$ cat src/rtl/sha3_pkg.sv
// Shared constants and control-state encoding for the SHA3-256 sponge slice.
package sha3_pkg;
  localparam int unsigned KECCAK_ROUNDS = 24;
  localparam int unsigned RATE_BITS     = 1088;
  localparam int unsigned DIGEST_BITS   = 256;
  localparam int unsigned ROUND_IDX_W   = 5;

  typedef enum logic [1:0] {
    IDLE     = 2'd0,
    WAIT_BLK = 2'd1,
    PERMUTE  = 2'd2,
    DONE     = 2'd3
  } ctrl_state_t;
endpackage

$ cat src/rtl/keccak_round_cnt.sv
// Round index counter: steps by UNROLL while enabled and wraps to 0 after the
// terminal value ROUNDS-UNROLL.
module keccak_round_cnt #(
  parameter int unsigned ROUNDS = 24,
  parameter int unsigned UNROLL = 1,
  parameter int unsigned IDX_W  = 5
) (
  input  logic             clk,
  input  logic             reset,
  input  logic             clr,
  input  logic             en,
  output logic [IDX_W-1:0] cnt,
  output logic             term
);
  localparam logic [IDX_W-1:0] STEP = IDX_W'(UNROLL);
  localparam logic [IDX_W-1:0] LAST = IDX_W'(ROUNDS - UNROLL);

  generate
    if (UNROLL == 0) begin : g_bad_zero
      $error("keccak_round_cnt: UNROLL must be non-zero");
    end else if ((ROUNDS % UNROLL) != 0) begin : g_bad_div
      $error("keccak_round_cnt: UNROLL must divide ROUNDS");
    end
    if (((ROUNDS - 1) >> IDX_W) != 0) begin : g_bad_width
      $error("keccak_round_cnt: IDX_W too narrow for ROUNDS");
    end
  endgenerate

  assign term = (cnt == LAST);

  always_ff @(posedge clk or negedge reset) begin
    if (!reset) begin
      cnt <= '0;
    end else if (clr) begin
      cnt <= '0;
    end else if (en) begin
      cnt <= term ? '0 : cnt + STEP;
    end
  end
endmodule

$ cat src/rtl/keccak_sponge_ctrl.sv
// Multi-block sponge sequencing FSM: block handshake, absorb pulse, round
// stepping and digest hand-off. Optional blk_count port via SHA3_BLKCNT_EN.
module keccak_sponge_ctrl
  import sha3_pkg::*;
#(
  parameter int unsigned ROUNDS = KECCAK_ROUNDS,
  parameter int unsigned UNROLL = 1,
  parameter int unsigned IDX_W  = ROUND_IDX_W
) (
  input  logic             clk,
  input  logic             reset,
  input  logic             blk_valid,
  input  logic             blk_last,
  output logic             blk_ready,
  output logic             state_clear,
  output logic             absorb_en,
  output logic             round_en,
  output logic [IDX_W-1:0] round_idx,
  output logic             busy,
  output logic             digest_valid,
`ifdef SHA3_BLKCNT_EN
  output logic [15:0]      blk_count,
`endif
  input  logic             digest_ack
);
  ctrl_state_t      state_q, state_d;
  logic             last_q;
  logic             accept;
  logic             rnd_term;
  logic [IDX_W-1:0] rnd_cnt;

  assign blk_ready    = (state_q == IDLE) || (state_q == WAIT_BLK);
  // blk_ready reads 1 in reset (IDLE), so the handshake is gated on reset too
  assign accept       = blk_valid & blk_ready & reset;
  assign absorb_en    = accept;
  assign state_clear  = accept & (state_q == IDLE);
  assign round_en     = (state_q == PERMUTE);
  assign round_idx    = round_en ? rnd_cnt : '0;
  assign busy         = (state_q != IDLE);
  assign digest_valid = (state_q == DONE);

  keccak_round_cnt #(
    .ROUNDS (ROUNDS),
    .UNROLL (UNROLL),
    .IDX_W  (IDX_W)
  ) u_round_cnt (
    .clk   (clk),
    .reset (reset),
    .clr   (accept),
    .en    (round_en),
    .cnt   (rnd_cnt),
    .term  (rnd_term)
  );

  always_ff @(posedge clk or negedge reset) begin
    if (!reset) begin
      state_q <= IDLE;
      last_q  <= 1'b0;
    end else begin
      state_q <= state_d;
      if (accept) last_q <= blk_last;
    end
  end

  always_comb begin
    state_d = state_q;
    unique case (state_q)
      IDLE, WAIT_BLK: if (accept) state_d = PERMUTE;
      PERMUTE:        if (rnd_term) state_d = last_q ? DONE : WAIT_BLK;
      DONE:           if (digest_ack) state_d = IDLE;
      default:        state_d = IDLE;
    endcase
  end

`ifdef SHA3_BLKCNT_EN
  always_ff @(posedge clk or negedge reset) begin
    if (!reset) begin
      blk_count <= '0;
    end else if (accept) begin
      if (state_q == IDLE)        blk_count <= 16'd1;
      else if (blk_count != '1)   blk_count <= blk_count + 16'd1;
    end
  end
`endif
endmodule

$ cat config.mk
export PLATFORM = ihp-sg13g2
export DESIGN_NAME = keccak_sponge_ctrl
export DESIGN_NICKNAME = d
export VERILOG_FILES = /design/src/rtl/sha3_pkg.sv /design/src/rtl/keccak_round_cnt.sv /design/src/rtl/keccak_sponge_ctrl.sv
export SDC_FILE = /design/constraint.sdc
export NUM_CORES = 1
export LEC_CHECK = 0
export ABC_AREA = 1
export BUFFER_PORTS_ARGS = -buffer_cell sg13g2_buf_2
export CORE_AREA = 20 20 83 86
export DETAILED_ROUTE_END_ITERATION = 16
export DIE_AREA = 0 0 103 106
export SYNTH_ARGS = -nofsm -noshare
export SYNTH_HDL_FRONTEND = slang
export SYNTH_SLANG_ARGS = --single-unit
$ cat constraint.sdc
create_clock -name clk -period 0.8 [get_ports clk]
set_input_delay 0.16 -clock clk [delete_from_list [all_inputs] [get_ports clk]]
set_output_delay 0.16 -clock clk [all_outputs]
set_load 0.01 [all_outputs]
==> results of run 1 <==
per-stage QoR:
step	instance area, um^2	setup slack, ns
floorplan	806	-0.000741
global placement	1010	0.0136
detailed placement	1010	-0.0168
CTS	1180	-0.120
global route	1270	-0.176
finish	1270	-0.132
cells by family (layout without fill, tap and decap cells):
family	after synthesis	in the layout	share of synthesized area, %
DFF	8	8	48.8
AOI/OAI and AO/OA	4	4	5.64
and+or+nand+nor	35	35	35.9
buffers and inverters	9	49	7.45
muxes	1	1	2.26
layer usage:
metal	track usage, %	wire length (um)
Metal3	3.85	785
Metal4	0	34
Metal5	0	0
Metal2	7.68	1320
synth_stat cells:
cell / instances
o21ai_1: 1
nand2_2: 1
dfrbpq_1: 8
a21oi_1: 1
nor2b_2: 1
nor2_2: 1
nor2b_1: 3
a21o_1: 1
nand2_1: 16
inv_4: 2
mux2_1: 1
nand3_1: 4
nand4_1: 2
a221oi_1: 1
nor3_1: 1
nor2_1: 6
inv_1: 7
report_power, final:
| part | internal [W] | switching [W] |
|---|---|---|
| logic | 0.000591 | 0.000544 |
| registers | 0.000795 | 0.0000895 |
| clock network | 0.0000883 | 0.0000963 |
| total | 0.00147 | 0.000730 |
area by class of cell:
| class | instances | area, um^2 |
|---|---|---|
| sequential | 8 | 396 |
| timing repair buffer | 36 | 377 |
| inverter | 9 | 68.9 |
| multi-input combinational | 40 | 390 |
| fill | 265 | 2510 |
| clock buffer | 4 | 34.5 |
registers in the layout, indices dropped and copies added (netlist names):
signal,cells
last_q,1
u_round_cnt.cnt,5
state_q,2
placed cells by master, fill, tap and decap left out:
cell type and instances:
inv_1 4, nor2_2 5, a221oi_1 1, dfrbpq_1 6, a21o_1 1, nand2_1 12
nor2b_2 2, buf_1 13, o21ai_1 1, nor2b_1 2, buf_2 22, dfrbpq_2 2
inv_4 3, nor2_1 2, a21oi_2 1, nand4_1 2, nand2_2 5, buf_8 5
inv_2 2, mux2_1 1, nand3_1 4, nor3_1 1
worst max-delay path by stage:
stage | from | to
final | state_q[1]$_DFFE_PN0P_ | state_clear
after global routing | state_q[1]$_DFFE_PN0P_ | u_round_cnt.cnt[4]$_DFFE_PN0P_
after CTS | state_q[1]$_DFFE_PN0P_ | state_clear
after detailed placement | state_q[1]$_DFFE_PN0P_ | u_round_cnt.cnt[4]$_DFFE_PN0P_
after global placement | state_q[1]$_DFFE_PN0P_ | u_round_cnt.cnt[4]$_DFFE_PN0P_
after floorplan | state_q[1]$_DFFE_PN0P_ | state_q[0]$_DFFE_PN0P_
what timing repair did:
action                     in CTS  in global routing
setup endpoints to repair      14                 18
setup buffers                  11                  4
pin swaps                       3                  4
gates cloned                    0                  0
resized for setup              14                 16
==> run_results.csv, run 1 <==
group,metric,value,unit
floorplan,die-area,0.0109,mm^2
route,wire_per_inst,22.1,um
clock_tree,htree_levels,1,
yosys,syn_avg_cell_area,14.1,um^2
finish,layout-drive-gt1-share,48.5,%
clock_tree,path_clk_slew,0.05,ns
yosys,synthCells,57,
worst_setup_path,startpoint_type,"register",
worst_setup_path,endpoint_kind,"primary output",
finish,diodes,0,
yosys,synth_top_cells_by_area,"dfrbpq_1 49%, nand2_1 14%, nor2_1 5.4%",
placed_design,hpwl,1500,um
timing,slew_headroom,90.2,%
pwr,irDropWorstVdd,8440,uV
timing,fin_hold_ws,0.200,ns
yosys,ys_seq_elements,8,
worst_setup_path,crit_fanout,4,
pwr,powerDensity,1740,mW/mm^2
min_path,worstHoldPathType,"primary input to register",
timing,fmax,1070,MHz
grt,gr-usage-all-layers,2.74,%
clock_tree,cts_buffer_depth,2,
yosys,synth_cell_type_count,17,
finish,areaGrowthSynthToFinish,57.6,%
timing,hold_viol,0,
grt,grt_pass1_wl,3160,um
worst_setup_path,r2r_setup_slack,-0.09,ns
finish,finish.cell_count_without_fillers,97,
grt,grt_max_degree,9,
floorplan,start_util,21.3,%
worst_setup_path,worstPathCellList,"inv_4 -> nand3_1 -> buf_2 -> nor2_2 -> buf_2",
run_status,status,"complete, but fails checks",
clock_tree,cts_tree,"built",
worst_setup_path,cp_num_cells,5,
floorplan,fp-row-count,16,
grt,overflow,0,
timing,period_needed,0.932,ns
yosys,synth_area_leader_cell,"dfrbpq_1",
run_status,violations,"setup timing",
timing,setup_tns,-1.05,ns
worst_setup_path,path_delay_family,"buffers and inverters",
route,firstDrtPassIters,2,
timing,worstMarginPinSlew,0.245,ns
clock_tree,cts-hold-fix-buffers,0,
min_path,hold_end,"last_q$_DFFE_PN0P_",
timing,fanout_violations,0,
route,wl,2140,um
yosys,netlist_area,804,um^2
worst_setup_path,r2r_end,"u_round_cnt.cnt[4]$_DFFE_PN0P_",
placed_design,gp_congestion,0.490,
floorplan,nWellTaps,0,
worst_setup_path,crit_top_cell,"buf_2",
worst_setup_path,cpPeakStageDelay,0.20,ns
worst_setup_path,r2r-start,"state_q[1]$_DFFE_PN0P_",
timing,layout_setup_ws,-0.132,ns
job,cap_viol_max_count,0,
timing,setup_violations,14,
route,drc,0,
yosys,ys_seq_area_share,48.8,%
timing,rsz0062_at_grt,"true",
floorplan,die_w,103,um
grt,antenna_found_initial,0,
timing,final_max_slew_viol_count,0,
worst_setup_path,crit_required,0.64,ns
worst_setup_path,reg2reg_depth,8,
min_path,whs_path_depth,2,
floorplan,die_h,106,um
floorplan,io_pins,16,
clock_tree,cts.sinks,8,
worst_setup_path,critPathSlowestCell,"dfrbpq_2",
pwr,power.total,0.00220,W
yosys,synth_top_area_share,48.8,%
yosys,postSynthNetCount,62,
timing,fin_crit_sh,117,%
worst_setup_path,worst-path-buf-inv,3,
finish,utilization,33.6,%
timing,fin_worst_skew,0.00528,ns
route,viasPerCell,5.19,
clock_tree,cts_buffers,3,
floorplan,core,0.00377,mm^2
finish,layout.nets,103,
pwr,leakage,163,nW
route,vias,503,
yosys,yosysWarnings,1,
placed_design,portBuffers,15,
clock_tree,clk_latency,0.16,ns
clock_tree,root_buffer,"buf_2",
route,drt_iter0_drc,16,
route,detail-route-antenna-nets,0,
worst_setup_path,critical_path_class,"register to primary output",
worst_setup_path,worst_ep_arrival_time,0.77,ns
grt,grt_pass1_vias,513,
min_path,hold_start,"blk_last",
placed_design,dp.cells,81,
(Power assumes the default switching activity.)
==> inputs of run 2 (changes only) <==
Settings changed: MAX_ROUTING_LAYER set to Metal4.
==> run_results.csv, run 2 (synthesis gave the netlist of run 1 again) <==
group,metric,value,unit
floorplan,nWellTaps,0,
clock_tree,htree_levels,1,
finish,layout.nets,103,
run_status,status,"complete, but fails checks",
floorplan,core,0.00377,mm^2
floorplan,die_w,103,um
timing,rsz0062_at_grt,"true",
grt,grt_pass1_wl,3160,um
worst_setup_path,cpPeakStageDelay,0.20,ns
floorplan,fp-row-count,16,
pwr,p_switching,0.000730,W
floorplan,start_util,21.3,%
timing,fmax,1070,MHz
pwr,p_clk_share,8.3,%
route,drt_iter0_drc,20,
timing,fin_hold_ws,0.200,ns
finish,mostFrequentLayoutCell,"buf_2",
job,cap_viol_max_count,0,
floorplan,die_h,106,um
worst_setup_path,critical_path_class,"register to primary output",
finish,top_regs,"u_round_cnt.cnt (5), state_q (2), last_q (1)",
grt,grt_pass1_vias,514,
timing,fin_worst_skew,0.00499,ns
min_path,hold_start,"blk_last",
timing,hold_viol,0,
route,detail-route-antenna-nets,0,
pwr,switching_share,33.1,%
clock_tree,clk_latency,0.16,ns
clock_tree,cts-hold-fix-buffers,0,
placed_design,gp_congestion,0.603,
worst_setup_path,worst_ep_arrival_time,0.77,ns
timing,final_max_slew_viol_count,0,
worst_setup_path,critPathSlowestCell,"dfrbpq_2",
pwr,p_comb_share,51.4,%
worst_setup_path,crit_fanout,4,
placed_design,hpwl,1500,um
floorplan,die-area,0.0109,mm^2
clock_tree,root_buffer,"buf_2",
placed_design,dp.cells,81,
finish,areaGrowthSynthToFinish,57.6,%
route,drc,0,
floorplan,io_pins,16,
grt,grt_max_degree,9,
pwr,p_int,0.00147,W
finish,final_cell_mix,"22 x buf_2, 13 x buf_1, 12 x nand2_1, 6 x dfrbpq_1",
timing,slew_headroom,90.2,%
run_status,violations,"setup timing",
finish,layout-drive-gt1-share,48.5,%
worst_setup_path,r2r_setup_slack,-0.09,ns
pwr,seq_power_share,40.2,%
clock_tree,cts.sinks,8,
route,route.metal3.wl,810,um
route,wl_metal4,30,um
worst_setup_path,crit_required,0.64,ns
route,viasPerCell,5.19,
route,wire_per_inst,22.0,um
grt,overflow,0,
clock_tree,cts_buffer_depth,2,
worst_setup_path,startpoint_type,"register",
route,wl,2140,um
grt,gr-usage-all-layers,3.83,%
timing,fanout_violations,0,
worst_setup_path,crit_end,"state_clear",
route,vias,503,
timing,layout_setup_ws,-0.133,ns
finish,largest_register_ffs,5,
worst_setup_path,worstPathCellList,"inv_4 -> nand3_1 -> buf_2 -> nor2_2 -> buf_2",
worst_setup_path,endpoint_kind,"primary output",
clock_tree,cts_buffers,3,
worst_setup_path,r2r_end,"u_round_cnt.cnt[4]$_DFFE_PN0P_",
min_path,worstHoldPathType,"primary input to register",
min_path,whs_path_depth,2,
placed_design,portBuffers,15,
worst_setup_path,crit_top_cell,"buf_2",
worst_setup_path,crit_start,"state_q[1]$_DFFE_PN0P_",
timing,fin_crit_sh,117,%
timing,period_needed,0.933,ns
worst_setup_path,reg2reg_depth,8,
route,firstDrtPassIters,2,
route,wl_metal2,1300,um
worst_setup_path,r2r-start,"state_q[1]$_DFFE_PN0P_",
grt,antenna_found_initial,0,
pwr,irDropWorstVdd,8420,uV
finish,diodes,0,
clock_tree,cts_tree,"built",
clock_tree,path_clk_slew,0.05,ns
finish,largest-register,"u_round_cnt.cnt",
finish,finish.cell_count_without_fillers,97,
pwr,leakage,163,nW
timing,worstMarginPinSlew,0.247,ns
pwr,powerDensity,1740,mW/mm^2
timing,setup_violations,16,
## run 2: cell counts in the layout (fill, tap and decap cells not counted)
No cell type changed its count.
## run 2: timing repair
item,4_1_cts,5_1_grt
resized for setup,14,16
cloned,0,0
setup buffers,11,4
setup endpoints to repair,14,18
pin swaps,3,4
## run 2: worst min path at each step
stage                                     endpoint
global route                    last_q$_DFFE_PN0P_
CTS                             last_q$_DFFE_PN0P_
global placement    u_round_cnt.cnt[4]$_DFFE_PN0P_
finish                          last_q$_DFFE_PN0P_
detailed placement  u_round_cnt.cnt[4]$_DFFE_PN0P_
floorplan                       last_q$_DFFE_PN0P_
## run 2: critical path, delay by kind of cell, from the launching register on
| family | cells | cell delay [ns] |
|---|---|---|
| flops | 1 | 0.20 |
| buf+inv | 3 | 0.24 |
| simple gates | 2 | 0.18 |
## run 2: power by group through the flow
stage | registers, W | clock network, W | logic (W)
floorplan | 0.000868 | 0 | 0.000467
global placement | 0.000869 | 0 | 0.000766
detailed placement | 0.000874 | 0 | 0.000781
CTS | 0.000865 | 0.000191 | 0.000953
global route | 0.000900 | 0.000203 | 0.00124
finish | 0.000887 | 0.000184 | 0.00113
## run 2: per-layer routing
layer	share of wire, %	track usage (%)	vias to the layer above
Metal1	-	-	269
Metal2	61	7.63	228
Metal3	38	3.85	6
Metal4	1.4	0	0
Metal5	0	-	-
## run 2: layout make-up
type | count | area [um^2]
repair buffers | 36 | 377
multi-input cells | 40 | 390
inverters | 9 | 68.9
flip-flops and latches | 8 | 396
clock buffers | 4 | 34.5
fillers | 265 | 2510
## run 2: per-stage QoR
step	setup TNS [ns]	area (um^2)	power [W]	worst slack [ns]	utilization (%)
floorplan	-0.000741	806	0.00134	-0.000741	-
global placement	0	1010	0.00164	0.0136	26.7
detailed placement	-0.0249	1010	0.00166	-0.0168	26.7
CTS	-0.879	1180	0.00201	-0.120	31.2
global route	-1.96	1270	0.00234	-0.177	33.6
finish	-1.06	1270	0.00220	-0.133	33.6
==> inputs of run 3 (changes only) <==
Settings changed: ABC_AREA 1 to 0.
==> run_results.csv, run 3 <==
group,metric,value,unit
run_status,status,"complete, but fails checks",
run_status,violations,"setup timing",
worst_setup_path,worstPathCellList,"nand3b_1 -> buf_2 -> nor2_2 -> buf_2",
placed_design,dp.cells,72,
floorplan,nWellTaps,0,
worst_setup_path,critical_path_class,"register to primary output",
timing,worstMarginPinSlew,0.240,ns
route,viasPerCell,5.33,
clock_tree,cts-hold-fix-buffers,0,
finish,utilization,32.9,%
timing,layout_setup_ws,-0.125,ns
yosys,ys_seq_area_share,50.9,%
pwr,irDropWorstVdd,9950,uV
finish,areaGrowthSynthToFinish,61.3,%
pwr,seq_power_share,43.4,%
finish,diodes,0,
yosys,ys_top_cells_by_count,"8 x dfrbpq_1, 6 x and2_1, 5 x inv_1, 3 x nand3b_1, 3 x o21ai_1",
pwr,leakage,163,nW
pwr,power.total,0.00191,W
timing,fin_crit_sh,116,%
timing,fin_worst_skew,0.000216,ns
yosys,ys.flop_type,"dfrbpq_1",
finish,top_regs,"u_round_cnt.cnt (5), state_q (2), last_q (1)",
route,wl,2090,um
clock_tree,clk_latency,0.16,ns
placed_design,gp_congestion,0.629,
timing,slew_headroom,90.4,%
worst_setup_path,path_delay_family,"flip-flops",
timing,fmax,1080,MHz
route,detail-route-antenna-nets,0,
clock_tree,cts_tree,"built",
placed_design,pre_cts_ws,-0.0128,ns
route,firstDrtPassIters,4,
grt,antenna_found_initial,0,
min_path,worstHoldPathType,"primary input to register",
pwr,p_int,0.00136,W
floorplan,fp-row-count,16,
timing,rsz0062_at_grt,"true",
worst_setup_path,crit_required,0.64,ns
floorplan,core,0.00377,mm^2
clock_tree,cts_buffer_depth,2,
clock_tree,cts_buffers,3,
route,highest_layer,"Metal4",
floorplan,die_h,106,um
finish,largest_register_ffs,5,
pwr,powerDensity,1540,mW/mm^2
pwr,p_switching,0.000550,W
floorplan,io_pins,16,
floorplan,start_util,20.4,%
grt,grt_max_degree,9,
yosys,ys_seq_elements,8,
finish,final_cell_mix,"20 x buf_2, 15 x buf_1, 7 x buf_8, 6 x and2_1, 6 x dfrbpq_1",
timing,final_max_slew_viol_count,0,
worst_setup_path,cpPeakStageDelay,0.21,ns
timing,setup_tns,-0.954,ns
timing,hold_viol,0,
placed_design,hpwl,1440,um
yosys,postSynthNetCount,52,
yosys,synth_cell_type_count,19,
route,route.metal3.wl,921,um
yosys,yosysWarnings,1,
finish,layout.nets,95,
route,wire_per_inst,23.7,um
route,drc,0,
yosys,yosysMostFrequentCell,"dfrbpq_1",
route,wl_metal2,1150,um
worst_setup_path,critPathSlowestCell,"dfrbpq_2",
yosys,syn_avg_cell_area,16.4,um^2
yosys,synthCells,47,
clock_tree,path_clk_slew,0.05,ns
route,vias,469,
grt,grt_pass1_wl,3250,um
clock_tree,cts.sinks,8,
pwr,p_clk_share,9.0,%
worst_setup_path,startpoint_type,"register",
worst_setup_path,endpoint_kind,"primary output",
pwr,p_comb_share,47.5,%
grt,gr-usage-all-layers,4.11,%
floorplan,die_w,103,um
grt,overflow,0,
placed_design,portBuffers,15,
timing,period_needed,0.925,ns
finish,layout-drive-gt1-share,39.8,%
finish,finish.cell_count_without_fillers,88,
job,cap_viol_max_count,0,
timing,fanout_violations,0,
clock_tree,htree_levels,1,
clock_tree,root_buffer,"buf_2",
yosys,synth_top_area_share,50.9,%
finish,largest-register,"u_round_cnt.cnt",
yosys,synth_top_cells_by_area,"dfrbpq_1 51%, and2_1 7.1%, nand3b_1 5.0%",
worst_setup_path,crit_fanout,5,
grt,grt_pass1_vias,506,
floorplan,die-area,0.0109,mm^2
worst_setup_path,worst_ep_arrival_time,0.77,ns
route,wl_metal4,17,um
worst_setup_path,crit_top_cell,"buf_2",
timing,setup_violations,14,
finish,mostFrequentLayoutCell,"buf_2",
route,drt_iter0_drc,36,
worst_setup_path,worst-path-buf-inv,2,
yosys,synth_area_leader_cell,"dfrbpq_1",
pwr,switching_share,28.7,%
yosys,netlist_area,769,um^2
==> run 3: worst paths after layout <==
| path | from | to | slack, ns | cells after the start |
|---|---|---|---|---|
| setup reg to reg | state_q[0]$_DFFE_PN0P_ | u_round_cnt.cnt[2]$_DFFE_PN0P_ | -0.07 | 6 |
| max in group asynchronous | reset | u_round_cnt.cnt[3]$_DFFE_PN0P_ | 0.35 | 2 |
| min in group asynchronous | reset | state_q[0]$_DFFE_PN0P_ | 0.43 | 2 |
| hold / removal | blk_last | last_q$_DFFE_PN0P_ | 0.18 | 2 |
| setup / recovery | state_q[1]$_DFFE_PN0P_ | state_clear | -0.13 | 4 |
| hold reg to reg | u_round_cnt.cnt[2]$_DFFE_PN0P_ | u_round_cnt.cnt[2]$_DFFE_PN0P_ | 0.33 | 2 |
==> run 3: worst register-to-register path: stages (launching register included) <==
cell,delay (ns)
dfrbpq_2,0.20
nand2b_1,0.11
buf_1,0.08
buf_1,0.06
buf_1,0.07
or3_1,0.14
a21oi_1,0.08
==> run 3: what timing repair did <==
action	in CTS	in global routing
endpoints found under the setup margin	12	19
gates resized for setup	20	3
setup buffers	12	5
endpoints found under the hold margin	0	0
pin swaps	2	3
==> run 3: power groups by stage <==
stage	Combinational [W]	Clock [W]	Sequential, W
CTS	0.000879	0.000175	0.000827
global placement	0.000620	0	0.000822
finish	0.000909	0.000172	0.000830
global route	0.000986	0.000191	0.000844
detailed placement	0.000625	0	0.000828
floorplan	0.000341	0	0.000825
==> run 3: logic make-up (layout without fill, tap and decap cells) <==
kind of cell / count (synthesis) / count (layout) / share of synthesized area, %
flops: 8 / 8 / 50.9
mux: 2 / 2 / 4.72
buf+inv: 6 / 47 / 4.48
xor+xnor: 1 / 1 / 1.89
simple gates: 23 / 23 / 28.8
compound gates: 7 / 7 / 9.20
==> run 3: final cells by class <==
| type | count | area, um^2 |
|---|---|---|
| multi-input combinational | 33 | 357 |
| clock buffer | 3 | 27.2 |
| fill | 270 | 2530 |
| timing repair buffer | 39 | 428 |
| sequential | 8 | 396 |
| inverter | 5 | 32.7 |
==> run 3: layer usage <==
| layer | track usage [%] | vias up |
|---|---|---|
| Metal1 | - | 245 |
| Metal2 | 7.77 | 216 |
| Metal3 | 4.44 | 8 |
| Metal4 | 0 | 0 |
| Metal5 | - | - |
==> run 3: per-stage QoR <==
stage / cell area (um^2) / hold slack, ns
6_report: 1240 / 0.185
5_1_grt: 1240 / 0.183
4_1_cts: 1230 / 0.181
3_5_place_dp: 980 / 0.315
3_3_place_gp: 980 / 0.301
2_1_floorplan: 769 / 0.257
